==> config.mk <==
export PLATFORM = ihp-sg13g2
export DESIGN_NAME = mem_access_ctrl_flat
export DESIGN_NICKNAME = d
export VERILOG_FILES = /design/src/rtl/cpu_types_pkg.sv /design/src/rtl/mem_access_ctrl_if.sv /design/src/rtl/mem_access_ctrl_ll_sc_link.sv /design/src/rtl/mem_access_ctrl.sv /design/src/flat_wrapper.sv
export SDC_FILE = /design/constraint.sdc
export NUM_CORES = 1
export LEC_CHECK = 0
export BUFFER_PORTS_ARGS = -buffer_cell sg13g2_buf_1
export CORE_ASPECT_RATIO = 1.4
export CORE_MARGIN = 20
export CORE_UTILIZATION = 48
export DETAILED_ROUTE_END_ITERATION = 12
export GPL_ROUTABILITY_DRIVEN = 0
export HOLD_SLACK_MARGIN = 0.15
export PLACE_DENSITY_LB_ADDON = 0.15
export SYNTH_ARGS = -nofsm -noshare
export SYNTH_HDL_FRONTEND = slang
export SYNTH_SLANG_ARGS = --single-unit
==> constraint.sdc <==
create_clock -name CLK -period 1.22 [get_ports CLK]
set_input_delay 0.061 -clock CLK [delete_from_list [all_inputs] [get_ports CLK]]
set_output_delay 0.061 -clock CLK [all_outputs]
set_load 0.005 [all_outputs]
==> src/rtl/cpu_types_pkg.sv <==
// rtl/cpu_types_pkg.sv - shared word type, address alignment and memory-stage FSM state
package cpu_types_pkg;
  localparam int WORD_W    = 32;
  localparam int ALIGN_LSB = 2;

  typedef logic [WORD_W-1:0] word_t;

  typedef enum logic {IDLE, DONE} mem_state_t;
endpackage

==> src/rtl/mem_access_ctrl_if.sv <==
// rtl/mem_access_ctrl_if.sv - dcache request/response and coherence snoop bundle
interface mem_access_ctrl_if;
  import cpu_types_pkg::*;

  logic  dmemREN;
  logic  dmemWEN;
  word_t dmemaddr;
  word_t dmemstore;
  logic  dhit;
  word_t dmemload;
  logic  ccinv;
  word_t ccsnoopaddr;

  modport master (
    output dmemREN, dmemWEN, dmemaddr, dmemstore,
    input  dhit, dmemload, ccinv, ccsnoopaddr
  );

  modport slave (
    input  dmemREN, dmemWEN, dmemaddr, dmemstore,
    output dhit, dmemload, ccinv, ccsnoopaddr
  );
endinterface

==> src/rtl/mem_access_ctrl_ll_sc_link.sv <==
// rtl/mem_access_ctrl_ll_sc_link.sv - LL/SC link register, cleared by snoop invalidates and local stores
module ll_sc_link
  import cpu_types_pkg::*;
#(
  parameter int ALIGN_LSB = cpu_types_pkg::ALIGN_LSB
) (
  input  logic  CLK,
  input  logic  nRST,
  input  logic  set,
  input  logic  st_clr,
  input  word_t addr,
  input  logic  ccinv,
  input  word_t ccsnoopaddr,
  output logic  sc_ok
);

  word_t link_addr;
  logic  link_valid;

  function automatic logic same_word(input word_t a, input word_t b);
    return ((a ^ b) >> ALIGN_LSB) == '0;
  endfunction

  // A snoop hitting the word being linked in the same cycle leaves the link invalid.
  always_ff @(posedge CLK or negedge nRST) begin
    if (!nRST) begin
      link_addr  <= '0;
      link_valid <= 1'b0;
    end else if (set) begin
      link_addr  <= addr;
      link_valid <= !(ccinv && same_word(ccsnoopaddr, addr));
    end else if ((ccinv && same_word(ccsnoopaddr, link_addr)) ||
                 (st_clr && same_word(addr, link_addr))) begin
      link_valid <= 1'b0;
    end
  end

  assign sc_ok = link_valid && same_word(link_addr, addr);

endmodule

==> src/rtl/mem_access_ctrl.sv <==
// rtl/mem_access_ctrl.sv - memory-stage controller: dcache request, pipeline stall, load data and LL/SC
module mem_access_ctrl
  import cpu_types_pkg::*;
#(
  parameter int ALIGN_LSB = cpu_types_pkg::ALIGN_LSB
) (
  input  logic                      CLK,
  input  logic                      nRST,
  input  logic                      dREN_i,
  input  logic                      dWEN_i,
  input  logic                      datomic_i,
  input  word_t                     addr_i,
  input  word_t                     store_dat_i,
  mem_access_ctrl_if.master         dc,
  output logic                      mem_stall,
  output word_t                     load_dat_o,
  output logic                      mem_done_o
);

  mem_state_t state;
  logic ren, wen, issue, is_ll, is_sc, sc_ok, sc_fail, hit;

  // A store request overrides a simultaneous load request.
  assign wen     = dWEN_i;
  assign ren     = dREN_i & ~dWEN_i;
  assign issue   = nRST && (state == IDLE) && (ren || wen);
  assign is_ll   = ren & datomic_i;
  assign is_sc   = wen & datomic_i;
  assign sc_fail = issue & is_sc & ~sc_ok;
  assign hit     = issue & dc.dhit & ~sc_fail;

  assign dc.dmemREN   = issue & ren;
  assign dc.dmemWEN   = issue & wen & (~datomic_i | sc_ok);
  assign dc.dmemaddr  = issue ? addr_i : '0;
  assign dc.dmemstore = issue ? store_dat_i : '0;
  assign mem_stall    = issue;
  assign mem_done_o   = (state == DONE);

  ll_sc_link #(.ALIGN_LSB(ALIGN_LSB)) u_link (
    .CLK         (CLK),
    .nRST        (nRST),
    .set         (hit & is_ll),
    .st_clr      (hit & wen),
    .addr        (addr_i),
    .ccinv       (dc.ccinv),
    .ccsnoopaddr (dc.ccsnoopaddr),
    .sc_ok       (sc_ok)
  );

  // A failed SC completes without touching the cache and reports 0.
  always_ff @(posedge CLK or negedge nRST) begin
    if (!nRST) begin
      state      <= IDLE;
      load_dat_o <= '0;
    end else begin
      if (sc_fail) begin
        state      <= DONE;
        load_dat_o <= '0;
      end else if (hit) begin
        state <= DONE;
        if (ren)
          load_dat_o <= dc.dmemload;
        else if (is_sc)
          load_dat_o <= word_t'(1);
      end else if (state == DONE) begin
        state <= IDLE;
      end
    end
  end

endmodule
==> src/flat_wrapper.sv <==
// flat-port wrapper written by rule: the top's interface ports become plain ports
module mem_access_ctrl_flat import cpu_types_pkg::*;
#(
  parameter int ALIGN_LSB = cpu_types_pkg::ALIGN_LSB
)
  (CLK, nRST, dREN_i, dWEN_i, datomic_i, addr_i, store_dat_i, mem_stall, load_dat_o, mem_done_o, dc_dmemREN, dc_dmemWEN, dc_dmemaddr, dc_dmemstore, dc_dhit, dc_dmemload, dc_ccinv, dc_ccsnoopaddr);
  mem_access_ctrl_if dc_i ();
  input  logic CLK;
  input  logic nRST;
  input  logic dREN_i;
  input  logic dWEN_i;
  input  logic datomic_i;
  input  word_t addr_i;
  input  word_t store_dat_i;
  output logic mem_stall;
  output word_t load_dat_o;
  output logic mem_done_o;
  output wire logic [$bits(dc_i.dmemREN)-1:0] dc_dmemREN;
  output wire logic [$bits(dc_i.dmemWEN)-1:0] dc_dmemWEN;
  output wire logic [$bits(dc_i.dmemaddr)-1:0] dc_dmemaddr;
  output wire logic [$bits(dc_i.dmemstore)-1:0] dc_dmemstore;
  input wire logic [$bits(dc_i.dhit)-1:0] dc_dhit;
  input wire logic [$bits(dc_i.dmemload)-1:0] dc_dmemload;
  input wire logic [$bits(dc_i.ccinv)-1:0] dc_ccinv;
  input wire logic [$bits(dc_i.ccsnoopaddr)-1:0] dc_ccsnoopaddr;
  assign dc_dmemREN = dc_i.dmemREN;
  assign dc_dmemWEN = dc_i.dmemWEN;
  assign dc_dmemaddr = dc_i.dmemaddr;
  assign dc_dmemstore = dc_i.dmemstore;
  assign dc_i.dhit = dc_dhit;
  assign dc_i.dmemload = dc_dmemload;
  assign dc_i.ccinv = dc_ccinv;
  assign dc_i.ccsnoopaddr = dc_ccsnoopaddr;
  mem_access_ctrl #(.ALIGN_LSB(ALIGN_LSB)) u_core (.CLK(CLK), .nRST(nRST), .dREN_i(dREN_i), .dWEN_i(dWEN_i), .datomic_i(datomic_i), .addr_i(addr_i), .store_dat_i(store_dat_i), .dc(dc_i), .mem_stall(mem_stall), .load_dat_o(load_dat_o), .mem_done_o(mem_done_o));
endmodule
==> ihp-sg13g2_excerpts/config.mk <==
# Some lines of ihp-sg13g2/config.mk
# The design's config.mk overrides what is set with ?=.
export DONT_USE_CELLS += \
sg13g2_lgcp_1 \
sg13g2_sighold \
sg13g2_slgcp_1 \
sg13g2_dfrbp_2
export IO_PLACER_V ?= Metal2
export IO_PLACER_H ?= Metal3
export CORE_MARGIN ?= 17.5
export PLACE_DENSITY ?= 0.65
export MIN_ROUTING_LAYER    ?= Metal2
export MAX_ROUTING_LAYER    ?= Metal5
==> ihp-sg13g2_excerpts/tech.lef <==
# Some lines of ihp-sg13g2/lef/sg13g2_tech.lef
LAYER Metal1
  TYPE ROUTING ;
  DIRECTION HORIZONTAL ;
  PITCH 0.42 ;
  WIDTH 0.16 ;
END Metal1
LAYER Metal2
  TYPE ROUTING ;
  DIRECTION VERTICAL ;
  PITCH 0.48 ;
  WIDTH 0.20 ;
END Metal2
LAYER Metal3
  TYPE ROUTING ;
  DIRECTION HORIZONTAL ;
  PITCH 0.42 ;
  WIDTH 0.20 ;
END Metal3
LAYER Metal4
  TYPE ROUTING ;
  DIRECTION VERTICAL ;
  PITCH 0.48 ;
  WIDTH 0.20 ;
END Metal4
LAYER Metal5
  TYPE ROUTING ;
  DIRECTION HORIZONTAL ;
  PITCH 0.42 ;
  WIDTH 0.20 ;
END Metal5
# Some lines of ihp-sg13g2/lef/sg13g2_stdcell.lef
SITE CoreSite
  CLASS CORE ;
  SIZE 0.48 BY 3.78 ;
END CoreSite
==> ihp-sg13g2_excerpts/setRC.tcl <==
# Some lines of ihp-sg13g2/setRC.tcl
# kohm/um and pF/um, for estimates until the routed wires are extracted.
set_layer_rc -layer Metal2 -resistance 2.53519E-03 -capacitance 1.69121E-04
set_layer_rc -layer Metal3 -resistance 1.54329E-03 -capacitance 1.82832E-04
set_layer_rc -layer Metal4 -resistance 6.31424E-04 -capacitance 1.66454E-04
set_layer_rc -layer Metal5 -resistance 6.84051E-04 -capacitance 8.57431E-05
set_wire_rc -signal -resistance 2.07259E-03 -capacitance 1.73072E-04
set_wire_rc -clock -resistance 2.48603E-03 -capacitance 1.44812E-04
==> ihp-sg13g2_excerpts/cells.lib <==
/* Parts of the Liberty data used for synthesis and timing (excerpt, values as in the source). It
   holds, for a selection of cell families, the type with the most instances after synthesis of run
   1. It also covers part of the worst setup path after layout of run 1. Some of that path's arcs
   have their delay table, with only the index points near the path's slews and loads. Of an arc's
   conditions, only those that set its delay on the path are kept. Everything else is left out. */
/* ihp-sg13g2/lib/sg13g2_stdcell_typ_1p20V_25C.lib */
library (sg13g2_stdcell_typ_1p20V_25C) {
  delay_model : table_lookup;
  capacitive_load_unit (1,pf);
  leakage_power_unit : "1pW";
  time_unit : "1ns";
  voltage_unit : "1V";
  nom_temperature : 25;
  nom_voltage : 1.2;
  operating_conditions (sg13g2_stdcell_typ_1p20V_25C) {
    process : 1;
    temperature : 25;
    voltage : 1.2;
  }
  lu_table_template (TIMING_DELAY_7x7ds1) {
    variable_1 : input_net_transition;
    variable_2 : total_output_net_capacitance;
  }
  cell (sg13g2_a21oi_2) {
    area : 14.5152;
    pin (Y) {
      direction : "output";
      function : "!((A1*A2)+B1)";
      max_capacitance : 0.6;
      timing () {
        related_pin : "A1";
        timing_sense : negative_unate;
        timing_type : combinational;
        cell_rise (TIMING_DELAY_7x7ds1) {
          index_1 ("0.0186, 0.0966, 0.174");
          index_2 ("0.001, 0.0468, 0.078");
          values ( \
            "0.0426892, 0.17852, 0.269002", \
            "0.0672979, 0.210893, 0.301835", \
            "0.0802396, 0.238021, 0.330107" \
          );
        }
      }
    }
    pin (A1) {
      direction : "input";
      capacitance : 0.00581304;
    }
    pin (A2) {
      direction : "input";
      capacitance : 0.00608028;
    }
    pin (B1) {
      direction : "input";
      capacitance : 0.00564011;
    }
  }
  cell (sg13g2_and2_1) {
    area : 9.072;
    cell_leakage_power : 137.61;
    pin (X) {
      direction : "output";
      function : "(A*B)";
      max_capacitance : 0.3;
    }
    pin (A) {
      direction : "input";
      capacitance : 0.00254256;
    }
    pin (B) {
      direction : "input";
      capacitance : 0.00253612;
    }
  }
  cell (sg13g2_dfrbpq_1) {
    area : 48.9888;
    cell_leakage_power : 510.516;
    pin (Q) {
      direction : "output";
      function : "IQ";
      max_capacitance : 0.3;
    }
    pin (CLK) {
      direction : "input";
      capacitance : 0.00276968;
    }
    pin (D) {
      direction : "input";
      capacitance : 0.00141962;
    }
    pin (RESET_B) {
      direction : "input";
      capacitance : 0.00508666;
    }
    ff (IQ,IQN) {
      clear : "RESET_B'";
      clocked_on : "CLK";
      next_state : "D";
    }
  }
  cell (sg13g2_dfrbpq_2) {
    area : 50.8032;
    pin (Q) {
      direction : "output";
      function : "IQ";
      max_capacitance : 0.6;
      timing () {
        related_pin : "CLK";
        timing_sense : non_unate;
        timing_type : rising_edge;
        cell_rise (TIMING_DELAY_7x7ds1) {
          index_1 ("0.0186, 0.0966, 0.174");
          index_2 ("0.001, 0.0468");
          values ( \
            "0.167479, 0.239245", \
            "0.205028, 0.276785", \
            "0.230715, 0.302456" \
          );
        }
      }
    }
    pin (CLK) {
      direction : "input";
      capacitance : 0.00277906;
    }
    pin (D) {
      direction : "input";
      capacitance : 0.00142328;
    }
    pin (RESET_B) {
      direction : "input";
      capacitance : 0.00513072;
    }
    ff (IQ,IQN) {
      clear : "RESET_B'";
      clocked_on : "CLK";
      next_state : "D";
    }
  }
  cell (sg13g2_nand2_1) {
    area : 7.2576;
    cell_leakage_power : 81.2456;
    pin (Y) {
      direction : "output";
      function : "!(A*B)";
      max_capacitance : 0.3;
    }
    pin (A) {
      direction : "input";
      capacitance : 0.00288593;
    }
    pin (B) {
      direction : "input";
      capacitance : 0.00297812;
    }
  }
  cell (sg13g2_nor4_2) {
    area : 21.7728;
    pin (Y) {
      direction : "output";
      function : "!(A+B+C+D)";
      max_capacitance : 0.6;
      timing () {
        related_pin : "B";
        timing_sense : negative_unate;
        timing_type : combinational;
        cell_rise (TIMING_DELAY_7x7ds1) {
          index_1 ("0.0966, 0.174");
          index_2 ("0.001, 0.0468");
          values ( \
            "0.131772, 0.407908", \
            "0.148284, 0.429142" \
          );
        }
      }
    }
    pin (A) {
      direction : "input";
      capacitance : 0.00575888;
    }
    pin (B) {
      direction : "input";
      capacitance : 0.00571716;
    }
    pin (C) {
      direction : "input";
      capacitance : 0.00567206;
    }
    pin (D) {
      direction : "input";
      capacitance : 0.00553397;
    }
  }
  cell (sg13g2_xnor2_1) {
    area : 14.5152;
    cell_leakage_power : 194.767;
    pin (Y) {
      direction : "output";
      function : "!(A^B)";
      max_capacitance : 0.3;
      timing () {
        related_pin : "B";
        timing_sense : positive_unate;
        timing_type : combinational;
        when : "A";
        cell_rise (TIMING_DELAY_7x7ds1) {
          index_1 ("0.0186, 0.0966");
          index_2 ("0.001, 0.0234, 0.039");
          values ( \
            "0.0680719, 0.134896, 0.177704", \
            "0.100331, 0.168662, 0.211868" \
          );
        }
      }
    }
    pin (A) {
      direction : "input";
      capacitance : 0.00562179;
    }
    pin (B) {
      direction : "input";
      capacitance : 0.00508831;
    }
  }
}
Word-level counts from Yosys, hierarchy flattened --
Index checks and enable logic that the tools add are counted.
Operators by class: muxes and demuxes 10, bitwise logic cells 21, reductions and logical operators 16
Operator list (number):
- $mux 32 | 6
- $logic_not 32->1 | 3
- $xor 32x32->32 | 3
- $and 1x1->1 | 12
- $logic_and 1x1->1 | 6
- $not 1->1 | 5
- $mux 1 | 4
- $reduce_bool 2->1 | 2
- $reduce_bool 3->1 | 1
- $logic_or 1x1->1 | 2
- $reduce_and 2->1 | 1
- $logic_not 1->1 | 1
- $or 1x1->1 | 1
Storage, ports and cells: flip-flop bits (word level) 66, input port bits 135, output and inout bits 100, word-level logic and storage cells 51

Longest topological paths before layout --
Gate-level depths: netlist of run 1.
word-level depth 13, depth in mapped cells 8, gate-level depth less buffers 5

By module --
Synthesis of run 1 repeated with hierarchy kept, for this count alone.
Unflattened totals: cells, all modules 391, area, all modules 7157.8 um2
Modules (own cells, without submodules):
- ll_sc_link | times used 1, cells an instance 194, area each 3803.0 um2, sequential area each 1518.7 um2
- mem_access_ctrl | times used 1, cells an instance 197, area each 3354.8 um2, sequential area each 1616.6 um2

Least setup slack after synthesis of run 1 --
OpenSTA, ideal clock, no wires.
path type reg-to-reg, start point register u_core.u_link.link_addr[17], end point register u_core.load_dat_o[0], data arrival time 0.914 ns, slack 0.168 ns, stages on the path, launching flop included 6, buffers on the path 0, period minus slack after synthesis 1.052 ns, cell sequence dfrbpq_1 > xnor2_1 > nand4_1 > nor4_2 > nand3_1 > a221oi_1
Between the ends: word-level cells in the longest chain between the ends 9, elaborated cells on any way between the ends 11, those cells by class mux (1); bitwise (5); reduce/logical (5)
RTL lines:
- start: declaration | RTL line mem_access_ctrl_ll_sc_link.sv:17 | word_t link_addr;
- start signal: assignment | RTL line mem_access_ctrl_ll_sc_link.sv:30 | link_addr <= addr;
- $xor 32x32->32 * | RTL line mem_access_ctrl_ll_sc_link.sv:21 | return ((a ^ b) >> ALIGN_LSB) == '0;
- $logic_not 32->1 * | RTL line mem_access_ctrl_ll_sc_link.sv:21
- $logic_and 1x1->1 * | RTL line mem_access_ctrl_ll_sc_link.sv:38 | assign sc_ok = link_valid && same_word(link_addr, addr);
- $not 1->1 * | RTL line mem_access_ctrl.sv:29 | assign sc_fail = issue & is_sc & ~sc_ok;
- $and 1x1->1 * | RTL line mem_access_ctrl.sv:29
- $not 1->1 | RTL line mem_access_ctrl.sv:30 | assign hit = issue & dc.dhit & ~sc_fail;
- $and 1x1->1 | RTL line mem_access_ctrl.sv:30
- $reduce_bool 2->1 (no line)
- $reduce_and 2->1 (no line)
- end signal: assignment | RTL line mem_access_ctrl.sv:62 | load_dat_o <= dc.dmemload;
- end signal: assignment | RTL line mem_access_ctrl.sv:64 | load_dat_o <= word_t'(1);
- end: declaration | RTL line mem_access_ctrl.sv:16 | output word_t load_dat_o,
Every way passes the cells marked *; elsewhere a longest branch is shown, timed or not. A chain may end at the register's enable or synchronous reset.

Worst setup path after layout of run 1 --
start point register u_core.u_link.link_addr[6], end point output dc_dmemWEN
Between the ends: word-level cells in the longest chain between the ends 5
RTL lines:
- $xor 32x32->32 | RTL line mem_access_ctrl_ll_sc_link.sv:21
- $logic_not 32->1 | RTL line mem_access_ctrl_ll_sc_link.sv:21
- $logic_and 1x1->1 | RTL line mem_access_ctrl_ll_sc_link.sv:38
- $or 1x1->1 | RTL line mem_access_ctrl.sv:33 | assign dc.dmemWEN = issue & wen & (~datomic_i | sc_ok);
- $and 1x1->1 | RTL line mem_access_ctrl.sv:33
- end: declaration | RTL line flat_wrapper.sv:19 | output wire logic [$bits(dc_i.dmemWEN)-1:0] dc_dmemWEN;
Every way passes these cells.

Cells and area after synthesis of run 1, for the excerpt's cell types --
Cells by type:
- xnor2_1 | number 90, total area 1306.4 um2
- and2_1 | number 68, total area 616.9 um2
- dfrbpq_1 | number 64, total area 3135.3 um2
- nand2_1 | number 33, total area 239.5 um2
- nor4_2 | number 2, total area 43.5 um2
- other types (18) | number 169, total area 1918.5 um2
- all cells | number 426, total area 7260.1 um2

Slew, load and delay along the final worst setup path of run 1 --
Extracted parasitics: loads include the wires, and delays are computed at the effective capacitance, not at the whole load.
Launch: path type reg-to-output, clock arrival at the launching flip-flop 0.2888 ns
Arc by arc:
- dfrbpq_2 | timing arc CLK to Q, edges rise to rise, input wire delay 0.0000 ns, input transition 0.0270 ns, fanout 2, load 0.0122 pF, arc delay 0.1890 ns
- xnor2_1 | timing arc B to Y, edges rise to rise, input wire delay 0.0002 ns, input transition 0.0386 ns, fanout 1, load 0.0067 pF, arc delay 0.0933 ns
- nand4_1 | timing arc C to Y, edges rise to fall, input wire delay 0.0001 ns, input transition 0.0845 ns, fanout 1, load 0.0104 pF, arc delay 0.1766 ns
- nor4_2 | timing arc B to Y, edges fall to rise, input wire delay 0.0002 ns, input transition 0.1493 ns, fanout 2, load 0.0156 pF, arc delay 0.2317 ns
- buf_1 | timing arc A to X, edges rise to rise, input wire delay 0.0004 ns, input transition 0.1892 ns, fanout 2, load 0.0079 pF, arc delay 0.1273 ns
- nand3_1 | timing arc A to Y, edges rise to fall, input wire delay 0.0001 ns, input transition 0.0460 ns, fanout 2, load 0.0109 pF, arc delay 0.1148 ns
- a21oi_2 | timing arc A1 to Y, edges fall to rise, input wire delay 0.0001 ns, input transition 0.1120 ns, fanout 1, load 0.0131 pF, arc delay 0.1084 ns
- buf_2 | timing arc A to X, edges rise to rise, input wire delay 0.0003 ns, input transition 0.0826 ns, fanout 1, load 0.0125 pF, arc delay 0.1045 ns
End of the path: data arrival time 1.4359 ns, required time 1.1590 ns, slack -0.2769 ns

==> flow_summary.yaml, run 1 <==
outcome:
  status: "complete, but fails checks"
  violations: "fanout limit, setup timing"
power:
  p_leak_nw: 269.7
  power.switching_mw: 1.789
  ir_worst_vdd_mv: 9.003
  p_int_mw: 6.317
  seq_power_share: 0.437
  swShare: 0.2207
  power_density_nw_per_um2: 652.6
  clkPwrFrac: 0.340
  p_comb_frac: 0.223
  power_mw: 8.106
sta:
  hold_viol_final: 0
  period_share: 1.227
  fmax_ghz: 0.6681
  finalSetupTns_ps: -4607
  drv_slew: 0
  worst_slack_ps: -276.9
  max_slew_margin: 0.8616
  min_period_ps: 1497
  setup_violations: 90
  rsz0062_at_grt: "true"
  fanout_violations: 1
  tightest_slew_ps: 347.0
  fin_worst_skew_ps: 5.587
hold_path:
  worst_hold_path_type: "primary input to flop"
floorplanning:
  nWellTaps: 0
  num_rows: 37
  core_area_um2: 14500
  io_pins: 235
  die_area_um2: 26710
  die_h_um: 185.5
  die_width_um: 144.0
  initial_core_util: 0.5008
cells_and_area:
  antenna_cells: 0
  drive_gt1_frac: 0.1449
  layout-area-overhead-vs-synth_pct: 71.06
  n_fill_cell: 486
  final_nets: 986
  final_cells: 849
routing:
  drt_first_iter_violations: 490
  drt_pass1_iterations: 4
  routed_wl_mm: 27.45
  drcViolationCount: 0
  vias: 5127
  ant_nets: 0
  wl_per_cell_um: 32.33
  routed_via_density: 6.039
synth:
  synth_top_area_cell: "dfrbpq_1"
  syn_inst: 426
  synth.avg_cell_area_um2: 17.05
  ys_seq_area_frac: 0.4319
  synth_nets: 561
  ys_seq_elements: 64
  yosysWarnings: 1
  synthTopCellsByArea: "dfrbpq_1, xnor2_1, and2_1"
  synth_area_um2: 7261
  yosys.area.top_type_share: 0.4319
  synth.distinct_cells: 23
  ys.flop_type: "dfrbpq_1"
clock_network:
  cts_buffers: 17
  root_buffer: "buf_8"
  cts.sink_count: 64
  cts_tree: "done"
  clk_latency_ps: 290
  clk_pin_slew_ps: 30
  cts-htree-levels: 4
  ctsLongestPathBuffers: 2
worst_setup_path:
  endpoint_kind: "output port"
  worst_setup_path_start_kind: "flop"
  cp.required_ps: 1160
  worstSetupPathType: "flop to output port"
  cp_data_arrival_time_ps: 1440
  critPathMaxFanout: 2
  max_stage_delay_ps: 230
  cp_cell_sequence: "xnor2_1 > nand4_1 > nor4_2 > buf_1 > nand3_1 > a21oi_2 > buf_2"
  critPathSlowestCell: "nor4_2"
grt:
  grt-ovfl-total: 0
  grt_pass1_vias: 4929
  grt_usage: 0.1292
  grt_max_degree: 17
  antenna_found_initial: 0
  grt_pass1_wl_mm: 36.99
placed_design:
  io_buffers: 232
  hpwl_mm: 18.77
  dp_cells: 743
flow_run:
  drv_cap: 0
==> cell type report <==
type	count	area, um2	area share
Timing Repair Buffer	431	4610	0.3712
Clock buffer	17	749.3	0.06033
Inverter	5	27.22	0.002191
Multi-Input combinational cell	332	3886	0.3129
Sequential cell	64	3148	0.2534
==> registers in the layout, indices dropped and copies added (netlist names) <==
name / cells
u_core.load_dat_o: 32
u_core.mem_done_o: 1
u_core.u_link.link_addr: 30
u_core.u_link.link_valid: 1
==> path summary, 6_finish.rpt <==
kind / endpoint / from / slack [ps] / depth (start not counted)
max: dc_dmemWEN / u_core.u_link.link_addr[6]$_DFFE_PN0P_ / -280 / 7
min: u_core.u_link.link_valid$_DFFE_PN0P_ / datomic_i / 180 / 4
max reg2reg: u_core.load_dat_o[20]$_DFFE_PN0P_ / u_core.u_link.link_addr[6]$_DFFE_PN0P_ / -130 / 8
min reg2reg: u_core.load_dat_o[4]$_DFFE_PN0P_ / u_core.load_dat_o[4]$_DFFE_PN0P_ / 310 / 2
max in group asynchronous: u_core.load_dat_o[12]$_DFFE_PN0P_ / nRST / 450 / 4
min in group asynchronous: u_core.u_link.link_addr[9]$_DFFE_PN0P_ / nRST / 190 / 2
==> Yosys cell counts, types with 3 or more instances <==
master / count
a21o_1: 3
a21oi_1: 4
a22oi_1: 31
and2_1: 68
buf_1: 12
buf_2: 8
buf_4: 5
dfrbpq_1: 64
inv_1: 5
mux2_1: 30
nand2_1: 33
nand3_1: 3
nand4_1: 22
nor2_1: 3
nor4_1: 4
o21ai_1: 31
xnor2_1: 90
==> routing by layer <==
metal,share of wire,global-route usage,vias to the layer above,wire length [um]
Metal1,-,-,2390,-
Metal2,0.56,0.3604,2424,15280
Metal3,0.36,0.1704,307,9817
Metal4,0.083,0.007067,6,2288
Metal5,0.0021,0,-,59
==> critical path, delay by kind of cell, from the launching register on <==
kind / cells / cell delay, ps
buf+inv: 2 / 230
simple gates: 3 / 520
flops: 1 / 190
xor+xnor: 1 / 90
compound gates: 1 / 110
==> per-stage QoR <==
step	utilization	setup slack (ps)	cell area, um2	hold slack, ps
floorplan	-	168.4	7261	158.0
global placement	0.6617	-45.57	9595	265.8
detailed placement	0.6617	-80.29	9595	272.2
CTS	0.8219	-294.2	11920	155.4
global route	0.8566	-369.7	12420	189.7
finish	0.8566	-276.9	12420	183.8
==> cell families after synthesis <==
| kind of cell | share of synthesized area |
|---|---|
| xor gates and xnor gates | 0.1799 |
| AOI/OAI and AO/OA | 0.09930 |
| buffers and inverters | 0.03574 |
| DFF | 0.4319 |
| muxes | 0.07497 |
| and+or+nand+nor | 0.1782 |
==> power by group through the flow <==
stage               combinational, mW  sequential (mW)  clock (mW)
global route                     1.96             3.57        2.85
finish                           1.81             3.54        2.76
global placement                 1.37             3.52           0
detailed placement               1.41             3.53           0
CTS                              1.62             3.51        2.74
floorplan                       0.705             3.55           0
==> repair_timing <==
item	4_1_cts	5_1_grt
hold buffers	68	0
resized for setup	44	80
pin swaps	41	25
endpoints found under the setup margin	86	117
setup buffers	16	10
hold endpoints to repair	64	0
==> placed cells by master, fill, tap and decap left out, types with 5 or more instances in the layout <==
| cell | n |
|---|---|
| buf_1 | 272 |
| xnor2_1 | 90 |
| and2_1 | 68 |
| dlygate4sd3_1 | 68 |
| buf_2 | 64 |
| dfrbpq_1 | 57 |
| nand2_1 | 33 |
| a22oi_1 | 31 |
| o21ai_1 | 31 |
| buf_16 | 31 |
| mux2_1 | 30 |
| nand4_1 | 22 |
| buf_8 | 11 |
| dfrbpq_2 | 7 |
| inv_1 | 5 |
Note: power is estimated with default switching activity, not from simulation.
==> run 2, diff against run 1 <==
- ABC_AREA: not set -> 1
- CORE_UTILIZATION: 48 -> 49
- HOLD_SLACK_MARGIN: 0.15 -> not set
==> flow_summary.yaml, run 2 <==
power:
  power_density_nw_per_um2: 662.2
  ir_worst_vdd_mv: 9.231
  power_mw: 8.404
  p_leak_nw: 289.0
grt:
  grt_use_metal2: 0.3615
  grt_most_used_layer: "Metal2"
  grt_pass1_wl_mm: 40.54
  grt_pass1_vias: 5344
  antenna_found_initial: 0
  grt-ovfl-total: 0
  use_metal4: 0.01150
  grt_max_degree: 17
  grt_util_metal3: 0.1874
  grt_usage: 0.1345
synth:
  synth_top_area_cell: "dfrbpq_1"
  syn_inst: 578
  synth_area_um2: 7884
  ys_seq_area_frac: 0.3977
  yosysMostFrequentCell: "nand2_1"
  synth_common_cells: "nand2_1, nor2_1, inv_1, dfrbpq_1, nor2b_1"
  synth_nets: 713
  synth.avg_cell_area_um2: 13.64
  ys.flop_type: "dfrbpq_1"
  synthTopCellsByArea: "dfrbpq_1, nand2_1, nor2_1"
  ys_seq_elements: 64
  yosys.area.top_type_share: 0.3977
  yosysWarnings: 1
  synth.distinct_cells: 27
routing:
  drt_first_iter_violations: 543
  wl_metal2_mm: 14.95
  drt_pass1_iterations: 5
  routed_via_density: 5.691
  wl_metal4_mm: 2.482
  ant_nets: 0
  routed_wl_mm: 29.05
  vias: 5657
  wl_metal3_mm: 11.57
  wl_per_cell_um: 29.22
  drcViolationCount: 0
cells_and_area:
  drive_gt1_frac: 0.2626
  seqCellArea_um2: 3172
  n_fill_cell: 597
  top_regs: "u_core.load_dat_o (32), u_core.u_link.link_addr (30)"
  antenna_cells: 0
  final_util: 0.8255
  final_cell_mix: "buf_1, nand2_2, nand2_1"
  multi_input_area_um2: 4206
  mostFrequentLayoutCell: "buf_1"
  largest_register_ffs: 32
  final_nets: 1118
  top_register: "u_core.load_dat_o"
  layout-area-overhead-vs-synth_pct: 60.99
worst_setup_path:
  critPathMaxFanout: 6
  cp_data_arrival_time_ps: 1700
  worst_setup_path_start_kind: "flop"
  worstSetupPathType: "flop to flop"
  endpoint_kind: "flop"
  cp.required_ps: 1370
floorplanning:
  nWellTaps: 0
  io_pins: 235
  num_rows: 38
  die_h_um: 190.1
  core_area_um2: 15380
  die_width_um: 147.2
  initial_core_util: 0.5127
  die_area_um2: 27980
clock_network:
  root_buffer: "buf_8"
  ctsLongestPathBuffers: 2
  cts_tree: "done"
  clk_latency_ps: 290
  cts-htree-levels: 4
  cts_buffers: 17
  cts.sink_count: 64
  clk_pin_slew_ps: 30
sta:
  setup_violations: 66
  fmax_ghz: 0.6468
  hold_viol_final: 0
  fanout_violations: 1
  max_slew_margin: 0.8964
  rsz0062_at_grt: "true"
  fin_worst_skew_ps: 8.360
  period_share: 1.267
  drv_slew: 0
  tightest_slew_ps: 259.7
  min_period_ps: 1546
  worst_slack_ps: -326.0
placed_design:
  hpwl_mm: 21.79
  io_buffers: 232
outcome:
  violations: "fanout limit, setup timing"
  status: "complete, but fails checks"
flow_run:
  drv_cap: 0
hold_path:
  worst_hold_path_type: "primary input to flop"
[run 2: changes by cell type after synthesis, sizes merged, moves of 8 or more]
cell	delta
a22oi	-9
and2	-68
inv	+64
mux2	-30
nand2	+129
nand4	-10
nor2	+77
nor2b	+40
xnor2	-57
xor2	+8
[run 2: cell type report]
cell class | count | share of cell area
multi-input combinational | 424 | 0.3314
sequential | 64 | 0.2499
clock buffer | 30 | 0.06648
timing repair buffer | 407 | 0.3212
inverter | 69 | 0.03102
[run 2: repair_timing]
action,4_1_cts,5_1_grt
gates resized for setup,81,120
setup endpoints to repair,127,115
hold buffers,31,0
pin swaps,15,37
setup buffers,18,3
hold endpoints to repair,31,0
[run 2: layer usage]
layer / part of all wire / vias to the layer above
Metal3: 0.40 / 316
Metal5: 0.0015 / -
Metal2: 0.51 / 2645
Metal4: 0.085 / 4
Metal1: - / 2692
[run 2: critical path, stage by stage (launching register included)]
cell	delay, ps
dfrbpq_2	190
xnor2_1	130
nand2_1	100
nor2_1	70
nand2_1	80
nor2_2	70
nand3_1	120
nand3_1	100
buf_1	90
nand3_1	70
buf_4	110
buf_16	80
buf_1	70
o21ai_1	120
[run 2: report_power, final]
part	switching (mW)	internal (mW)
Sequential	0.205	3.45
Combinational	0.955	0.900
Clock	0.813	2.08
[run 2: stage by stage]
step	instance area [um2]	hold slack, ps	cells	TNS, ps	setup slack [ps]
finish	12690	44.72	994	-18560	-326.0
detailed placement	10150	221.6	915	-12750	-244.0
global placement	10150	219.1	915	-8177	-159.9
floorplan	7914	158.0	578	-1549	-55.78
CTS	12190	4.368	994	-7785	-157.0
global route	12690	54.61	994	-23540	-404.4
[run 2: kinds of logic (layout without fill, tap and decap cells)]
| family | after synthesis | in the layout | synth area share |
|---|---|---|---|
| AO/OA/AOI/OAI | 64 | 64 | 0.08069 |
| XOR/XNOR | 41 | 41 | 0.07550 |
| buffers and inverters | 90 | 506 | 0.1077 |
| flip-flops | 64 | 64 | 0.3977 |
| AND/OR/NAND/NOR | 319 | 319 | 0.3384 |
[run 2: final timing paths]
check,endpoint,start,slack [ps],depth (start not counted)
setup / recovery,u_core.u_link.link_addr[8]$_DFFE_PN0P_,u_core.u_link.link_addr[13]$_DFFE_PN0P_,-330,13
hold / removal,u_core.load_dat_o[0]$_DFFE_PN0P_,dc_dmemload[0],40,3
setup reg to reg,u_core.u_link.link_addr[8]$_DFFE_PN0P_,u_core.u_link.link_addr[13]$_DFFE_PN0P_,-330,13
hold reg to reg,u_core.load_dat_o[6]$_DFFE_PN0P_,u_core.load_dat_o[6]$_DFFE_PN0P_,290,2
max in group asynchronous,u_core.load_dat_o[18]$_DFFE_PN0P_,nRST,220,5
min in group asynchronous,u_core.u_link.link_addr[24]$_DFFE_PN0P_,nRST,310,2
==> run 3, diff against run 2 <==
- CAP_MARGIN: not set -> 10
- clock period: 1.22 -> 1.5 ns (I/O delays scaled with it)
==> flow_summary.yaml, run 3 (synthesis gave the netlist of run 2 again) <==
outcome:
  status: "complete, but fails checks"
  violations: "fanout limit"
worst_setup_path:
  worstSetupPathType: "flop to flop"
  cp_data_arrival_time_ps: 1660
  cp.required_ps: 1670
  cp_cell_sequence: "xnor2_1 > nand2_2 > nor2_2 > nand2_2 > nor2_2 > nand3_1 > nand3_1 > buf_2 > nand2_2 > nand2_2 > buf_8 > buf_8 > nand2_1 > nand2_1"
  crit_buf_inv: 3
  path_common_cell: "nand2_2"
  r2r_end: "u_core.load_dat_o[6]$_DFFE_PN0P_"
  worst_setup_path_start_kind: "flop"
  endpoint_kind: "flop"
  reg2reg_depth: 14
  critPathSlowestCell: "dfrbpq_1"
  r2r-start: "u_core.u_link.link_addr[3]$_DFFE_PN0P_"
  rrSetupSlack_ps: 10
  crit_family: "simple AND/OR/NAND/NOR gates"
  max_stage_delay_ps: 220
  critPathMaxFanout: 5
clock_network:
  clk_latency_ps: 290
  clk_pin_slew_ps: 30
  ctsLongestPathBuffers: 2
  cts-htree-levels: 4
  cts_tree: "done"
  cts.sink_count: 64
  cts_buffers: 17
  root_buffer: "buf_8"
hold_path:
  hold_depth: 3
  hold_start: "addr_i[27]"
  min_to: "u_core.u_link.link_addr[27]$_DFFE_PN0P_"
  worst_hold_path_type: "primary input to flop"
floorplanning:
  die_area_um2: 27980
  core_area_um2: 15380
  initial_core_util: 0.5127
  num_rows: 38
  nWellTaps: 0
  die_width_um: 147.2
  die_h_um: 190.1
  io_pins: 235
cells_and_area:
  final_nets: 1053
  final_util: 0.7451
  mostFrequentLayoutCell: "buf_1"
  layout-area-overhead-vs-synth_pct: 45.32
  antenna_cells: 0
  final_area_um2: 11460
  largest_register_ffs: 32
  drive_gt1_frac: 0.1572
  top_regs: "u_core.load_dat_o (32), u_core.u_link.link_addr (30)"
  final_cell_mix: "buf_1, nand2_1, nand2_2"
  top_register: "u_core.load_dat_o"
routing:
  wl_per_cell_um: 28.65
  routed_via_density: 5.590
  drt_pass1_iterations: 5
  drcViolationCount: 0
  routed_wl_mm: 26.24
  drt_first_iter_violations: 401
  ant_nets: 0
  vias: 5120
grt:
  grt_pass1_wl_mm: 36.66
  grt_pass1_vias: 4939
  grt-ovfl-total: 0
  grt_usage: 0.1205
  antenna_found_initial: 0
  grt_max_degree: 17
flow_run:
  drv_cap: 0
sta:
  worst_slack_ps: 9.835
  fanout_violations: 1
  setup_violations: 0
  period_share: 0.9934
  min_period_ps: 1490
  fmax_ghz: 0.6711
  drv_slew: 0
  max_slew_margin: 0.9004
  hold_viol_final: 0
  tightest_slew_ps: 249.8
  rsz0062_at_grt: "true"
  fin_worst_skew_ps: 4.558
placed_design:
  dpl_cell_area_um2: 9734
  io_buffers: 232
  hpwl_mm: 20.26
  pre_cts_slack_ps: -44.35
power:
  power_density_nw_per_um2: 564.7
  power_mw: 6.469
  ir_worst_vdd_mv: 7.110
  p_leak_nw: 342.0
run 3: through the flow:
| stage | std cells | hold slack [ps] | TNS [ps] |
|---|---|---|---|
| after floorplan | 578 | 172.0 | 0 |
| after global placement | 859 | 234.7 | 0 |
| after detailed placement | 859 | 234.6 | -718.3 |
| after CTS | 913 | 5.089 | 0 |
| after global routing | 916 | 11.24 | -1674 |
| final | 916 | 10.57 | 0 |
run 3: worst max path at each step:
stage | from | to | slack (ps) | cells after the start
floorplan | u_core.u_link.link_addr[23]$_DFFE_PN0P_ | u_core.u_link.link_addr[31]$_DFFE_PN0P_ | 200 | 12
global placement | u_core.u_link.link_addr[27]$_DFFE_PN0P_ | u_core.u_link.link_addr[21]$_DFFE_PN0P_ | 2 | 11
detailed placement | addr_i[27] | u_core.u_link.link_addr[14]$_DFFE_PN0P_ | -40 | 13
CTS | u_core.u_link.link_addr[12]$_DFFE_PN0P_ | u_core.load_dat_o[24]$_DFFE_PN0P_ | 1 | 14
global route | u_core.u_link.link_addr[8]$_DFFE_PN0P_ | u_core.load_dat_o[6]$_DFFE_PN0P_ | -110 | 14
finish | u_core.u_link.link_addr[3]$_DFFE_PN0P_ | u_core.load_dat_o[6]$_DFFE_PN0P_ | 10 | 14
run 3: layout make-up:
cell class              instances  area [um2]
fillers                       684        3919
clock buffers                  17       749.3
repair buffers                342        3141
multi-input cells             424        4024
inverters                      69       395.5
flip-flops and latches         64        3146
run 3: where the power goes:
part	internal, mW	total [mW]	switching [mW]
sequential	2.79	2.96	0.169
combinational	0.606	1.29	0.687
clock	1.59	2.22	0.624
total	4.99	6.47	1.48
run 3: tightest hold or removal path, stage by stage:
cell	delay [ps]
buf_1	90
inv_4	40
o21ai_1	50
run 3: repair_timing:
| item | in CTS | in global routing |
|---|---|---|
| setup buffers | 5 | 7 |
| hold buffers | 32 | 0 |
| setup endpoints to repair | 59 | 94 |
| gates resized for setup | 4 | 72 |
| hold endpoints to repair | 32 | 0 |
| pin swaps | 3 | 25 |
run 3: layer usage:
layer   global-route usage  routed length, um  vias up
Metal1                   -                  -     2546
Metal4            0.004270               1458        2
Metal5                   0                 13        -
Metal2              0.3378              14540     2383
Metal3              0.1617              10230      189
